===== config.mk =====
export PLATFORM = asap7
export DESIGN_NAME = gtxe2_chnl_rx_sync_ctrl_flat
export DESIGN_NICKNAME = d
export VERILOG_FILES = /design/src/rtl/gtxe2_chnl_rx_sync_ctrl_if.sv /design/src/rtl/gtxe2_chnl_rx_sync_ctrl.sv /design/src/flat_wrapper.sv
export SDC_FILE = /design/constraint.sdc
export NUM_CORES = 1
export LEC_CHECK = 0
export BUFFER_PORTS_ARGS = -buffer_cell BUFx2_ASAP7_75t_R
export CAP_MARGIN = 20
export CORE_UTILIZATION = 54
export CORNER = WC
export CTS_CLUSTER_SIZE = 30
export DETAILED_ROUTE_END_ITERATION = 12
export HOLD_SLACK_MARGIN = 10.0
export PLACE_DENSITY = 0.84
export SLEW_MARGIN = 30
export SYNTH_ARGS = -nofsm -noshare
export SYNTH_HDL_FRONTEND = slang
export SYNTH_SLANG_ARGS = --single-unit

===== constraint.sdc =====
# times in ps, capacitances in fF
create_clock -name clk -period 455 [get_ports clk]
set_input_delay 45.5 -clock clk [delete_from_list [all_inputs] [get_ports clk]]
set_output_delay 45.5 -clock clk [all_outputs]
set_load 10 [all_outputs]

===== src/rtl/gtxe2_chnl_rx_sync_ctrl_if.sv =====
// Handshake bundle between the RX comma-alignment sequencer and its
// surroundings: aligner/decoder inputs, aligner controls and sync status.
interface gtxe2_chnl_rx_sync_ctrl_if;
    logic       enable;
    logic       comma_det;
    logic       code_err;
    logic       comma_det_en;
    logic       pcomma_align_en;
    logic       mcomma_align_en;
    logic       aligner_rst;
    logic       sync_ok;
    logic [1:0] sync_state;
    logic [7:0] loss_cnt;

    // Channel/status side: drives enable and aligner feedback, observes status.
    modport master (
        output enable, comma_det, code_err,
        input  comma_det_en, pcomma_align_en, mcomma_align_en,
        input  aligner_rst, sync_ok, sync_state, loss_cnt
    );

    // Sequencer side.
    modport slave (
        input  enable, comma_det, code_err,
        output comma_det_en, pcomma_align_en, mcomma_align_en,
        output aligner_rst, sync_ok, sync_state, loss_cnt
    );
endinterface


===== src/rtl/gtxe2_chnl_rx_sync_ctrl.sv =====
// Comma-alignment sequencer for the GTXE2 RX channel model.
// Hunts for commas, acquires a run of them, declares sync and then freezes
// the aligner, tracking decode errors with a leaky error-credit counter.
module gtxe2_chnl_rx_sync_ctrl #(
    parameter int COMMA_ACQ_COUNT    = 3,
    parameter int ERR_LOSS_COUNT     = 4,
    parameter int GOOD_RECOVER_COUNT = 4,
    parameter int HUNT_TIMEOUT       = 1023,
    parameter int PCOMMA_EN          = 1,
    parameter int MCOMMA_EN          = 1
) (
    input  logic                          clk,
    input  logic                          rst,
    gtxe2_chnl_rx_sync_ctrl_if.slave      bus
);

    // +1 keeps every counter at least one bit wide and able to hold the
    // incremented value that is compared against its terminal count.
    localparam int ACQ_W  = $clog2(COMMA_ACQ_COUNT + 1);
    localparam int ERR_W  = $clog2(ERR_LOSS_COUNT + 1);
    localparam int GOOD_W = $clog2(GOOD_RECOVER_COUNT + 1);
    localparam int TMR_W  = $clog2(HUNT_TIMEOUT + 1);

    typedef enum logic [1:0] {
        ST_IDLE = 2'd0,
        ST_HUNT = 2'd1,
        ST_ACQ  = 2'd2,
        ST_SYNC = 2'd3
    } state_t;

    state_t              state_q, state_d;
    logic [ACQ_W-1:0]    acq_cnt_q, acq_cnt_d;
    logic [ERR_W-1:0]    err_cnt_q, err_cnt_d;
    logic [GOOD_W-1:0]   good_cnt_q, good_cnt_d;
    logic [TMR_W-1:0]    timer_q, timer_d;
    logic [7:0]          loss_cnt_q, loss_cnt_d;
    logic                comma_det_en_q, comma_det_en_d;
    logic                pcomma_align_en_q, pcomma_align_en_d;
    logic                mcomma_align_en_q, mcomma_align_en_d;
    logic                aligner_rst_q, aligner_rst_d;
    logic                sync_ok_q, sync_ok_d;

    logic                enter_hunt;
    logic                aligning;
    logic [ACQ_W-1:0]    acq_inc;
    logic [ERR_W-1:0]    err_inc;
    logic [GOOD_W-1:0]   good_inc;
    logic [TMR_W-1:0]    timer_inc;

    assign acq_inc   = acq_cnt_q + ACQ_W'(1);
    assign err_inc   = err_cnt_q + ERR_W'(1);
    assign good_inc  = good_cnt_q + GOOD_W'(1);
    assign timer_inc = timer_q + TMR_W'(1);

    // Next-state, counter and registered-output computation.
    always_comb begin
        state_d    = state_q;
        acq_cnt_d  = acq_cnt_q;
        err_cnt_d  = err_cnt_q;
        good_cnt_d = good_cnt_q;
        timer_d    = timer_q;
        loss_cnt_d = loss_cnt_q;
        enter_hunt = 1'b0;

        if (!bus.enable) begin
            state_d    = ST_IDLE;
            acq_cnt_d  = '0;
            err_cnt_d  = '0;
            good_cnt_d = '0;
            timer_d    = '0;
        end else begin
            unique case (state_q)
                ST_IDLE: enter_hunt = 1'b1;
                ST_HUNT: begin
                    if (bus.comma_det) begin
                        timer_d = '0;
                        if (COMMA_ACQ_COUNT == 1) begin
                            state_d    = ST_SYNC;
                            err_cnt_d  = '0;
                            good_cnt_d = '0;
                        end else begin
                            state_d   = ST_ACQ;
                            acq_cnt_d = ACQ_W'(1);
                        end
                    end else if (timer_inc == TMR_W'(HUNT_TIMEOUT)) begin
                        enter_hunt = 1'b1;
                    end else begin
                        timer_d = timer_inc;
                    end
                end
                ST_ACQ: begin
                    // A decode error means the candidate alignment is bad.
                    if (bus.code_err) begin
                        enter_hunt = 1'b1;
                    end else if (bus.comma_det) begin
                        timer_d = '0;
                        if (acq_inc == ACQ_W'(COMMA_ACQ_COUNT)) begin
                            state_d    = ST_SYNC;
                            err_cnt_d  = '0;
                            good_cnt_d = '0;
                        end else begin
                            acq_cnt_d = acq_inc;
                        end
                    end else if (timer_inc == TMR_W'(HUNT_TIMEOUT)) begin
                        enter_hunt = 1'b1;
                    end else begin
                        timer_d = timer_inc;
                    end
                end
                ST_SYNC: begin
                    if (bus.code_err) begin
                        good_cnt_d = '0;
                        if (err_inc == ERR_W'(ERR_LOSS_COUNT)) begin
                            enter_hunt = 1'b1;
                            if (loss_cnt_q != 8'hFF) begin
                                loss_cnt_d = loss_cnt_q + 8'd1;
                            end
                        end else begin
                            err_cnt_d = err_inc;
                        end
                    end else if (good_inc == GOOD_W'(GOOD_RECOVER_COUNT)) begin
                        good_cnt_d = '0;
                        if (err_cnt_q != '0) begin
                            err_cnt_d = err_cnt_q - ERR_W'(1);
                        end
                    end else begin
                        good_cnt_d = good_inc;
                    end
                end
                default: state_d = ST_IDLE;
            endcase
        end

        // Every entry into HUNT restarts the aligner and all tracking counters.
        if (enter_hunt) begin
            state_d    = ST_HUNT;
            acq_cnt_d  = '0;
            err_cnt_d  = '0;
            good_cnt_d = '0;
            timer_d    = '0;
        end

        aligning          = (state_d == ST_HUNT) || (state_d == ST_ACQ);
        comma_det_en_d    = (state_d != ST_IDLE);
        pcomma_align_en_d = aligning && (PCOMMA_EN != 0);
        mcomma_align_en_d = aligning && (MCOMMA_EN != 0);
        aligner_rst_d     = enter_hunt;
        sync_ok_d         = (state_d == ST_SYNC);
    end

    // State, counter and output registers.
    always_ff @(posedge clk or posedge rst) begin
        if (rst) begin
            state_q           <= ST_IDLE;
            acq_cnt_q         <= '0;
            err_cnt_q         <= '0;
            good_cnt_q        <= '0;
            timer_q           <= '0;
            loss_cnt_q        <= '0;
            comma_det_en_q    <= 1'b0;
            pcomma_align_en_q <= 1'b0;
            mcomma_align_en_q <= 1'b0;
            aligner_rst_q     <= 1'b0;
            sync_ok_q         <= 1'b0;
        end else begin
            state_q           <= state_d;
            acq_cnt_q         <= acq_cnt_d;
            err_cnt_q         <= err_cnt_d;
            good_cnt_q        <= good_cnt_d;
            timer_q           <= timer_d;
            loss_cnt_q        <= loss_cnt_d;
            comma_det_en_q    <= comma_det_en_d;
            pcomma_align_en_q <= pcomma_align_en_d;
            mcomma_align_en_q <= mcomma_align_en_d;
            aligner_rst_q     <= aligner_rst_d;
            sync_ok_q         <= sync_ok_d;
        end
    end

    assign bus.comma_det_en    = comma_det_en_q;
    assign bus.pcomma_align_en = pcomma_align_en_q;
    assign bus.mcomma_align_en = mcomma_align_en_q;
    assign bus.aligner_rst     = aligner_rst_q;
    assign bus.sync_ok         = sync_ok_q;
    assign bus.sync_state      = state_q;
    assign bus.loss_cnt        = loss_cnt_q;

endmodule


===== src/flat_wrapper.sv =====
// flat-port wrapper written by rule: the top's interface ports become plain ports
module gtxe2_chnl_rx_sync_ctrl_flat 
#(
    parameter int COMMA_ACQ_COUNT    = 3,
    parameter int ERR_LOSS_COUNT     = 4,
    parameter int GOOD_RECOVER_COUNT = 4,
    parameter int HUNT_TIMEOUT       = 1023,
    parameter int PCOMMA_EN          = 1,
    parameter int MCOMMA_EN          = 1
)
  (clk, rst, bus_enable, bus_comma_det, bus_code_err, bus_comma_det_en, bus_pcomma_align_en, bus_mcomma_align_en, bus_aligner_rst, bus_sync_ok, bus_sync_state, bus_loss_cnt);
  gtxe2_chnl_rx_sync_ctrl_if bus_i ();
  input  logic clk;
  input  logic rst;
  input wire logic [$bits(bus_i.enable)-1:0] bus_enable;
  input wire logic [$bits(bus_i.comma_det)-1:0] bus_comma_det;
  input wire logic [$bits(bus_i.code_err)-1:0] bus_code_err;
  output wire logic [$bits(bus_i.comma_det_en)-1:0] bus_comma_det_en;
  output wire logic [$bits(bus_i.pcomma_align_en)-1:0] bus_pcomma_align_en;
  output wire logic [$bits(bus_i.mcomma_align_en)-1:0] bus_mcomma_align_en;
  output wire logic [$bits(bus_i.aligner_rst)-1:0] bus_aligner_rst;
  output wire logic [$bits(bus_i.sync_ok)-1:0] bus_sync_ok;
  output wire logic [$bits(bus_i.sync_state)-1:0] bus_sync_state;
  output wire logic [$bits(bus_i.loss_cnt)-1:0] bus_loss_cnt;
  assign bus_i.enable = bus_enable;
  assign bus_i.comma_det = bus_comma_det;
  assign bus_i.code_err = bus_code_err;
  assign bus_comma_det_en = bus_i.comma_det_en;
  assign bus_pcomma_align_en = bus_i.pcomma_align_en;
  assign bus_mcomma_align_en = bus_i.mcomma_align_en;
  assign bus_aligner_rst = bus_i.aligner_rst;
  assign bus_sync_ok = bus_i.sync_ok;
  assign bus_sync_state = bus_i.sync_state;
  assign bus_loss_cnt = bus_i.loss_cnt;
  gtxe2_chnl_rx_sync_ctrl #(.COMMA_ACQ_COUNT(COMMA_ACQ_COUNT), .ERR_LOSS_COUNT(ERR_LOSS_COUNT), .GOOD_RECOVER_COUNT(GOOD_RECOVER_COUNT), .HUNT_TIMEOUT(HUNT_TIMEOUT), .PCOMMA_EN(PCOMMA_EN), .MCOMMA_EN(MCOMMA_EN)) u_core (.clk(clk), .rst(rst), .bus(bus_i));
endmodule

Yosys cells after proc, flatten, opt, wreduce, memory -nomap -nowiden

Cells that the tools add are included.

Mux-type cells: 42
Add/subtract/negate cells: 6
Equality and inequality tests: 21
Reduce and logical (&&, ||, !) cells: 9

Operator list:

| kind                  | count |
|---|---|
| $mux 10               | 5 |
| $mux 3                | 13 |
| $mux 2                | 12 |
| $pmux 10 s2           | 1 |
| $ne 4x3->1 const B    | 4 |
| $pmux 3 s2            | 2 |
| $add 10x1->10 const B | 1 |
| $eq 10x10->1 const B  | 1 |
| $eq 2x2->1 const B    | 5 |
| $ne 5x3->1 const B    | 2 |
| $reduce_and 5->1      | 2 |
| $add 8x1->8 const B   | 1 |
| $ne 4x1->1 const B    | 2 |
| $ne 8x8->1 const B    | 1 |
| $pmux 2 s2            | 2 |
| $reduce_and 7->1      | 1 |
| $add 3x1->3 const B   | 2 |
| $eq 3x3->1 const B    | 2 |
| $mux 1                | 6 |
| $ne 5x4->1 const B    | 1 |
| $eq 2x1->1 const B    | 2 |
| $ne 4x2->1 const B    | 1 |
| $pmux 1 s4            | 1 |
| $reduce_and 4->1      | 1 |
| other kinds (7)       | 7 |

Bits in registers: 32
Logic and storage cells: 88
Input port bits: 5

Longest topological paths before layout

Gate-level depths: netlist (run 1).

Depth in word-level cells: 10
Gate-level depth with buffers: 9

Worst setup path after synthesis (run 1)

OpenSTA, ideal clock, no wires.

Path kind: register to register
Start point: register u_core.state_q[1], in the netlist u_core.bus.sync_state[1]
End point: register u_core.acq_cnt_q[0]
Setup time: 33.3 ps
Stages on the path, launching flop included: 8
Path buffers: 2
Arrival time: 453.8 ps
Path slack: -32.1 ps
Data required time: 421.7 ps
Period minus slack after synthesis: 487.1 ps
Cell sequence: DFFASRHQNx1 -> BUFx2 -> INVx1 -> OA211x2 -> AO21x1 -> OAI21x1 -> OA211x2 -> BUFx2

Longest elaborated chain between the ends: 5

Ends and longest elaborated chain:

| element                                                   | RTL line                       | text |
|---|---|---|
| start, declared                                           | gtxe2_chnl_rx_sync_ctrl.sv:31  | `state_t state_q, state_d;` |
| start signal, assigned                                    | gtxe2_chnl_rx_sync_ctrl.sv:166 | `state_q <= state_d;` |
| $eq 2x2->1, or another cell as far along                  | gtxe2_chnl_rx_sync_ctrl.sv:72  | `unique case (state_q)` |
| $pmux 1 s4                                                | gtxe2_chnl_rx_sync_ctrl.sv:72  |  |
| $mux 1                                                    | gtxe2_chnl_rx_sync_ctrl.sv:65  | `if (!bus.enable) begin` |
| $ne 4x3->1 (no source line) or $ne 4x1->1 (tied branches) | -                              |  |
| $reduce_and 5->1 (no source line)                         | -                              |  |
| end signal, assigned                                      | gtxe2_chnl_rx_sync_ctrl.sv:167 | `acq_cnt_q <= acq_cnt_d;` |
| end, declared                                             | gtxe2_chnl_rx_sync_ctrl.sv:32  | `logic [ACQ_W-1:0] acq_cnt_q, acq_cnt_d;` |

Parallel ways exist; a longest one is shown, timed or not.
A chain may end at the register's enable or synchronous reset.

Worst setup path in the final report (run 1)

Start point: register u_core.timer_q[2]
End point: register u_core.acq_cnt_q[0]

Longest elaborated chain between the ends: 9

Ends and longest elaborated chain:

| element                                                   | RTL line                                                      | text |
|---|---|---|
| start, declared                                           | gtxe2_chnl_rx_sync_ctrl.sv:35                                 | `logic [TMR_W-1:0] timer_q, timer_d;` |
| start signal, assigned                                    | gtxe2_chnl_rx_sync_ctrl.sv:170                                | `timer_q <= timer_d;` |
| $add 10x1->10 *                                           | gtxe2_chnl_rx_sync_ctrl.sv:53                                 | `assign timer_inc = timer_q + TMR_W'(1);` |
| $eq 10x10->1 *                                            | gtxe2_chnl_rx_sync_ctrl.sv:85, gtxe2_chnl_rx_sync_ctrl.sv:104 |  |
| $mux 1 *                                                  | gtxe2_chnl_rx_sync_ctrl.sv:85, gtxe2_chnl_rx_sync_ctrl.sv:104 |  |
| $mux 1 *                                                  | gtxe2_chnl_rx_sync_ctrl.sv:75                                 | `if (bus.comma_det) begin` |
| $mux 1                                                    | gtxe2_chnl_rx_sync_ctrl.sv:93                                 | `if (bus.code_err) begin` |
| $pmux 1 s4 *                                              | gtxe2_chnl_rx_sync_ctrl.sv:72                                 |  |
| $mux 1 *                                                  | gtxe2_chnl_rx_sync_ctrl.sv:65                                 |  |
| $ne 4x3->1 (no source line) or $ne 4x1->1 (tied branches) | -                                                             |  |
| $reduce_and 5->1 (no source line)                         | -                                                             |  |

Every way passes the cells marked *; elsewhere a longest branch is shown, timed or not.

==> impl_results.md, run 1 <==
- Outcome: complete, no violations
- Die area: 87.6 um^2
- Final Hold Fails: 0
- CP delay by family, top: simple AND/OR/NAND/NOR gates
- Dpl hpwl: 385 um
- Post-route ant nets: 0
- IO Pins: 20
- Iter 0 DRT Violations: 30
- Ratio of cells with drive above 1 in the final layout: 0.394
- Drt drc: 0
- H-tree levels: 2
- Gr ovfl total: 0
- Post-CTS Setup Bufs: 0
- Place WS: 12.7 ps
- Clk root buf: BUFx2
- Max Clk Rate: 2.24 GHz
- R2R Path Start: u_core.timer_q[2]
- Slew Viols, Final: 0
- Yosys reg bits: 32
- PD cells: 3470 nW/um^2
- Syn Area/Cell: 0.138 um^2
- Critical Path Source Type: flip-flop
- First-pass GRT wire length: 826 um
- Die Height: 9.36 um
- Sw power: 0.0000455 W
- Synthesized instance count: 212
- Max-slew headroom: 0.624
- Internal power: 0.0000755 W
- CP bufs+invs: 1
- Part of the power in registers: 0.378
- Unique cell type count in the Yosys netlist: 33
- Crit end category: flip-flop
- Setup TNS: 0 ps
- Via density: 6.13
- Final setup fails: 0
- Diodes inserted: 0
- Area delta synth->final: 19.5%
- CP cell instances: OR2x2 -> OR5x1 -> OR4x1 -> BUFx2 -> AO21x1 -> OA211x2
- CP max FO: 4
- RSZ-0062 raised after global routing: false
- Period utilization: 0.983
- Hold Path Class: input pin to asynchronous set/reset pin
- Finished Cell Area: 34.9 um^2
- Initial Util: 0.571
- IO Port Bufs: 19
- Critical Path Max Stage Delay: 115 ps
- Final nets: 288
- Clock power share: 0.334
- Worst-Margin Slew: 120 ps
- Die X: 9.36 um
- Crit-path slowest cell: DFFASRHQNx1
- Sequential area share after synthesis: 0.415
- CTS tree: done
- Area post-placement: 33.6 um^2
- Core Box Area: 51.2 um^2
- GRT Total Usage: 0.0731
- Detailed Routing Iterations Pass 1: 3
- Crit path launch: u_core.timer_q[2]
- Crit path kind: flip-flop to flip-flop
- Yosys warning count: 1
- Leak pwr: 377 nW
- Placer Congestion: 0.530
- Fillers: 303
- CP required: 529 ps
- Post-route minimum period: 447 ps
- Clock buffer depth: 2
- Vias: 2061
- Reg clk slew, reported paths: 51 ps
- Switching part of the total: 0.375
- Synth Cell Area: 29.2 um^2
- Worst VDD drop: 1040 uV
- Logic gate share of total power: 0.288
- Number of core rows: 26
- Largest net degree at the start of global routing: 33
- Clock sink count: 32
- Vias in the first global route: 1916
- Worst-skew pair later-pin latency: 77 ps
- CP arrival: 521 ps
- Max Cap Violations: 0
- CTS Buf Count: 5
- Fin worst setup slack: 7.72 ps
- Final wirelength: 496 um
- Wirelength per Cell: 1.48 um
- Fin Clk Skew: 8.31 ps
-- state kept, by name (all words and copies together) (netlist names) --
signal	cells
u_core.bus.sync_ok	1
u_core.bus.comma_det_en	1
u_core.good_cnt_q	3
u_core.err_cnt_q	3
u_core.timer_q	10
u_core.bus.sync_state	2
u_core.bus.pcomma_align_en	1
u_core.acq_cnt_q	2
u_core.bus.aligner_rst	1
u_core.bus.loss_cnt	8
-- layer usage --
metal / routed length, um / GRT usage / share of wire
M7: 0 / 0 / 0
M6: 0 / 0 / 0
M5: 14 / 0.0235 / 0.028
M4: 51 / 0.0281 / 0.10
M3: 262 / 0.158 / 0.53
M2: 169 / 0.145 / 0.34
-- tightest hold or removal path: cells and delay by family --
| family | cells | cell delay, ps |
|---|---|---|
| buffers and inverters | 4 | 106 |
-- metrics by stage --
stage	hold slack (ps)	utilization	total power, W	std cells
4_1_cts	11.4	0.674	0.000121	332
6_report	24.0	0.683	0.000121	336
3_3_place_gp	73.1	0.657	0.0000811	322
5_1_grt	19.0	0.683	0.000126	336
3_5_place_dp	73.4	0.657	0.0000811	322
2_1_floorplan	26.6	-	0.0000788	243
-- cells in the mapped netlist --
master,instances,area share
DFFASRHQNx1,32,0.41
INVx1,32,0.048
OA21x2,19,0.066
AND3x1,17,0.051
NOR2x1,17,0.051
AO21x1,13,0.039
AND2x2,8,0.024
BUFx2,8,0.020
OR3x1,8,0.024
XNOR2x2,8,0.044
OA211x2,5,0.020
OAI21x1,4,0.016
AND4x1,3,0.010
AND4x2,3,0.012
AO31x2,3,0.024
BUFx6f,3,0.015
NAND2x1,3,0.0090
OR4x1,3,0.010
OR5x1,3,0.012
AO32x1,2,0.0080
AOI21x1,2,0.0080
BUFx5,2,0.0080
BUFx8,2,0.012
OR4x2,2,0.0080
XOR2x2,2,0.011
AND2x4,1,0.0050
AND5x1,1,0.0040
AOI211x1,1,0.0060
NOR3x1,1,0.0055
OR2x2,1,0.0030
OR5x2,1,0.0045
TIEHIx1,1,0.0015
XNOR2x1,1,0.0060
-- layout make-up --
cell class | instances | area [um^2] | share of cell area
clock buffer | 6 | 0.569 | 0.0163
clock inverter | 2 | 0.160 | 0.00459
inverter | 32 | 1.44 | 0.0413
multi-input combinational | 132 | 14.1 | 0.403
sequential | 32 | 12.1 | 0.347
tap | 52 | 1.52 | 0.0434
tie | 32 | 1.40 | 0.0401
timing repair buffer | 48 | 3.66 | 0.105
-- cells by family (layout without fill, tap and decap cells) --
logic type,after synthesis,after routing,synth area share
AND/OR/NAND/NOR,72,72,0.233
other,1,32,0.00150
XOR/XNOR,11,11,0.0608
buffers and inverters,47,88,0.103
flip-flops,32,32,0.415
AO/OA/AOI/OAI,49,49,0.187
-- final timing paths --
| kind | endpoint | slack, ps | cells after the start |
|---|---|---|---|
| min in group clk | u_core.bus.sync_state[0] | 39 | 3 |
| hold / removal | u_core.err_cnt_q[1] | 24 | 4 |
| hold reg to reg | u_core.bus.loss_cnt[7] | 85 | 1 |
| max in group asynchronous | u_core.bus.sync_ok | 346 | 5 |
| setup reg to reg | u_core.acq_cnt_q[0] | 8 | 6 |
| setup / recovery | u_core.acq_cnt_q[0] | 8 | 6 |
-- placed cells by master (no fill, tap or decap), types with 8 or more instances in the layout --
| cell type | Yosys | layout |
|---|---|---|
| BUFx2 | 8 | 50 |
| DFFASRHQNx1 | 32 | 32 |
| TIEHIx1 | 1 | 32 |
| INVx1 | 32 | 29 |
| OA21x2 | 19 | 19 |
| NOR2x1 | 17 | 17 |
| AND3x1 | 17 | 17 |
| AO21x1 | 13 | 13 |
| OR3x1 | 8 | 8 |
| AND2x2 | 8 | 8 |
| XNOR2x2 | 8 | 8 |
-- power by group through the flow --
stage                     sequential [W]   clock, W  combinational (W)
after floorplan                0.0000471          0          0.0000317
after global routing           0.0000459  0.0000432          0.0000366
after detailed placement       0.0000473          0          0.0000338
final                          0.0000458  0.0000405          0.0000350
after CTS                      0.0000459  0.0000413          0.0000341
after global placement         0.0000473          0          0.0000337
-- timing repair --
| item | in CTS | in global routing |
|---|---|---|
| gates resized for setup | 0 | 0 |
| hold buffers | 2 | 2 |
| endpoints found under the setup margin | 0 | 1 |
| endpoints found under the hold margin | 2 | 8 |
(Power assumes the default switching activity.)
==> inputs of run 2 (changes only) <==
ABC_AREA = 1   (was unset)
==> impl_results.md, run 2 <==
- Outcome: finished with violations (was complete, no violations)
- Failing checks: setup timing
- Synth cell count leaders: INVx1 (38), DFFASRHQNx1 (32), NAND2x1 (17), NOR2x1 (17), XOR2x2 (13) (was DFFASRHQNx1 (32), INVx1 (32), OA21x2 (19))
- Worst reg2reg setup slack: -74 ps (was 8 ps)
- Vias: 2224 (was 2061)
- Clk root buf: BUFx2 (unchanged)
- Max Clk Rate: 1.89 GHz (was 2.24 GHz)
- R2R Path Start: u_core.timer_q[3] (was u_core.timer_q[2])
- Area delta synth->final: 32.7% (was 19.5%)
- Max-slew headroom: 0.668 (was 0.624)
- Post-synth top flop: DFFASRHQNx1 (unchanged)
- Post-route ant nets: 0 (unchanged)
- Synth top area share: 0.400 (was 0.415)
- Commonest non-fill, non-tap cells in the layout: BUFx2 (65), INVx1 (35), DFFASRHQNx1 (32), TIEHIx1 (32), NOR2x1 (16) (was BUFx2 (50), DFFASRHQNx1 (32), TIEHIx1 (32))
- Worst VDD drop: 1050 uV (was 1040 uV)
- Die X: 9.49 um (was 9.36 um)
- Initial Util: 0.558 (was 0.571)
- CP max FO: 5 (was 4)
- Critical Path Source Type: flip-flop (unchanged)
- Yosys reg bits: 32 (unchanged)
- Synth Cell Area: 30.3 um^2 (was 29.2 um^2)
- First-pass GRT wire length: 943 um (was 826 um)
- Final Non-Filler Cells: 382 (was 336)
- Place WS: -77.0 ps (was 12.7 ps)
- Iter 0 DRT Violations: 35 (was 30)
- Async SR Flop Fraction: 1.00 (unchanged)
- Worst-Margin Slew: 106 ps (was 120 ps)
- Reg clk slew, reported paths: 50 ps (was 51 ps)
- CP cell instances: BUFx3 -> NOR2x1 -> AND2x2 -> AOI21x1 -> NOR3x1 -> NAND3x1 -> AOI21x1 -> NOR2x2 -> NAND2x2 -> NOR2x2 -> NOR2x2 -> NAND2x1 -> NAND2x1 (was OR2x2 -> OR5x1 -> OR4x1 -> BUFx2 -> AO21x1 -> OA211x2)
- Core Box Area: 54.3 um^2 (was 51.2 um^2)
- Critical Path Max Stage Delay: 119 ps (was 115 ps)
- Final wirelength: 546 um (was 496 um)
- Setup TNS: -1419 ps (was 0 ps)
- Leak pwr: 460 nW (was 377 nW)
- Register-to-Register Path Depth: 13 (was 6)
- Slew Viols, Final: 0 (unchanged)
- Worst-skew pair later-pin latency: 76 ps (was 77 ps)
- Via density: 5.82 (was 6.13)
- GRT Total Usage: 0.0824 (was 0.0731)
- Commonest non-fill, non-tap cell in the layout: BUFx2 (unchanged)
- Top reg by flops: u_core.timer_q (unchanged)
- Wirelength per Cell: 1.43 um (was 1.48 um)
- Dpl hpwl: 396 um (was 385 um)
- CP required: 502 ps (was 529 ps)
- IO Port Bufs: 19 (unchanged)
- Synthesized instance count: 215 (was 212)
- Vias in the first global route: 2164 (was 1916)
- Yosys warning count: 1 (unchanged)
- Cell taking the most area after synthesis: DFFASRHQNx1 (unchanged)
- CP arrival: 577 ps (was 521 ps)
- Fin worst setup slack: -74.4 ps (was 7.72 ps)
- Placed cells: 354 (was 322)
- Max Cap Violations: 0 (unchanged)
- Diodes inserted: 0 (unchanged)
- Final setup fails: 24 (was 0)
- Clock buffer depth: 2 (unchanged)
- Die area: 90.1 um^2 (was 87.6 um^2)
- Period utilization: 1.16 (was 0.983)
- Crit path kind: flip-flop to flip-flop (unchanged)
- Most frequent cell after synthesis: INVx1
- Final nets: 332 (was 288)
- Finished Cell Area: 40.2 um^2 (was 34.9 um^2)
- Number of core rows: 27 (was 26)
- Detailed Routing Iterations Pass 1: 2 (was 3)
- Drt drc: 0 (unchanged)
- Final Hold Fails: 0 (unchanged)
- Clock sink count: 32 (unchanged)
- Area post-placement: 37.6 um^2 (was 33.6 um^2)
- CTS Buf Count: 5 (unchanged)
- RSZ-0062 raised after global routing: true (was false)
- Largest register FFs: 10 (unchanged)
- IO Pins: 20 (unchanged)
- Crit-path slowest cell: DFFASRHQNx1 (unchanged)
- CTS tree: done (unchanged)
- Ratio of cells with drive above 1 in the final layout: 0.412 (was 0.394)
- Syn Area/Cell: 0.141 um^2 (was 0.138 um^2)
- Sequential area share after synthesis: 0.400 (was 0.415)
- Largest net degree at the start of global routing: 33 (unchanged)
- Fin Clk Skew: 7.38 ps (was 8.31 ps)
- Post-route minimum period: 529 ps (was 447 ps)
- CP most frequent cell: NOR2x2
- PD cells: 3330 nW/um^2 (was 3470 nW/um^2)
- Synth area leaders: DFFASRHQNx1 (40%), XOR2x2 (6.9%), INVx1 (5.5%) (was DFFASRHQNx1 (41%), OA21x2 (6.6%), AND3x1 (5.1%))
- Hold Path Class: input pin to asynchronous set/reset pin (unchanged)
- Reg-to-reg critical path endpoint: u_core.acq_cnt_q[0] (unchanged)
- Crit end category: flip-flop (unchanged)
- Die Height: 9.49 um (was 9.36 um)
- Placer Congestion: 0.537 (was 0.530)
- Unique cell type count in the Yosys netlist: 29 (was 33)
- Gr ovfl total: 0 (unchanged)
- Final hold slack: 21.1 ps (was 24.0 ps)
- H-tree levels: 2 (unchanged)
## run 2: cell count changes after synthesis, sizes merged, moves of 5 or more
| cell | change |
|---|---|
| INV | +8 |
| OAI21 | +6 |
| AO21 | -7 |
| OAI22 | +10 |
| XNOR2 | -7 |
| NOR2 | +8 |
| NAND3 | +6 |
| AOI21 | +5 |
| XOR2 | +11 |
| OA21 | -16 |
| AND3 | -7 |
| NAND2 | +16 |
| BUF | -11 |
## run 2: worst max-delay path, delay by kind of cell (launching register included)
kind,cells,cell delay [ps]
buffers and inverters,1,43
DFF,1,119
and+or+nand+nor,10,273
AOI/OAI and AO/OA,2,62
## run 2: repair_timing
item / in CTS / in global routing
endpoints found under the setup margin: 25 / 28
gates cloned: 0 / 0
hold buffers: 2 / 2
resized for setup: 10 / 1
hold endpoints to repair: 2 / 7
pin swaps: 23 / 10
setup buffers: 11 / 3
## run 2: how the worst max path moves through the flow
stage / startpoint / end / slack (ps)
floorplan: u_core.timer_q[1] / u_core.acq_cnt_q[0] / -86
global placement: u_core.timer_q[3] / u_core.err_cnt_q[2] / -65
detailed placement: u_core.timer_q[3] / u_core.acq_cnt_q[0] / -77
CTS: u_core.timer_q[3] / u_core.err_cnt_q[0] / -72
global route: u_core.timer_q[3] / u_core.err_cnt_q[0] / -94
finish: u_core.timer_q[3] / u_core.acq_cnt_q[0] / -74
## run 2: area by class of cell
class,count,area (um^2)
clock inverter,1,0.0729
tie,32,1.40
inverter,40,1.82
multi-input combinational,138,16.1
sequential,32,12.1
clock buffer,7,0.714
tap,54,1.57
fill,244,14.1
timing repair buffer,78,6.36
## run 2: cell families after synthesis
kind of cell	count (synthesis)	share of synthesized area
and+or+nand+nor	86	0.302
buffers and inverters	44	0.0717
AOI/OAI and AO/OA	37	0.145
DFF	32	0.400
xor gates and xnor gates	15	0.0794
other	1	0.00144
## run 2: through the flow
stage,util,total power (W)
finish,0.740,0.000134
global route,0.740,0.000138
CTS,0.728,0.000133
detailed placement,0.692,0.0000870
global placement,0.692,0.0000864
floorplan,-,0.0000818
## run 2: layer usage
layer / part of all wire / up-vias / global-route usage / wire, um
M7: 0 / - / 0 / 0
M6: 0 / 0 / 0 / 0
M5: 0.020 / 0 / 0.0197 / 11
M4: 0.077 / 16 / 0.0248 / 42
M3: 0.52 / 102 / 0.172 / 286
M2: 0.38 / 1233 / 0.182 / 206
M1: - / 873 / - / -
## run 2: power breakdown
group	switching, W	internal (W)	total (W)	leakage (nW)
Combinational	0.0000244	0.0000165	0.0000412	382
Clock	0.0000228	0.0000210	0.0000439	12.4
Sequential	0.00000305	0.0000455	0.0000486	65.7
Total	0.0000502	0.0000830	0.000134	460
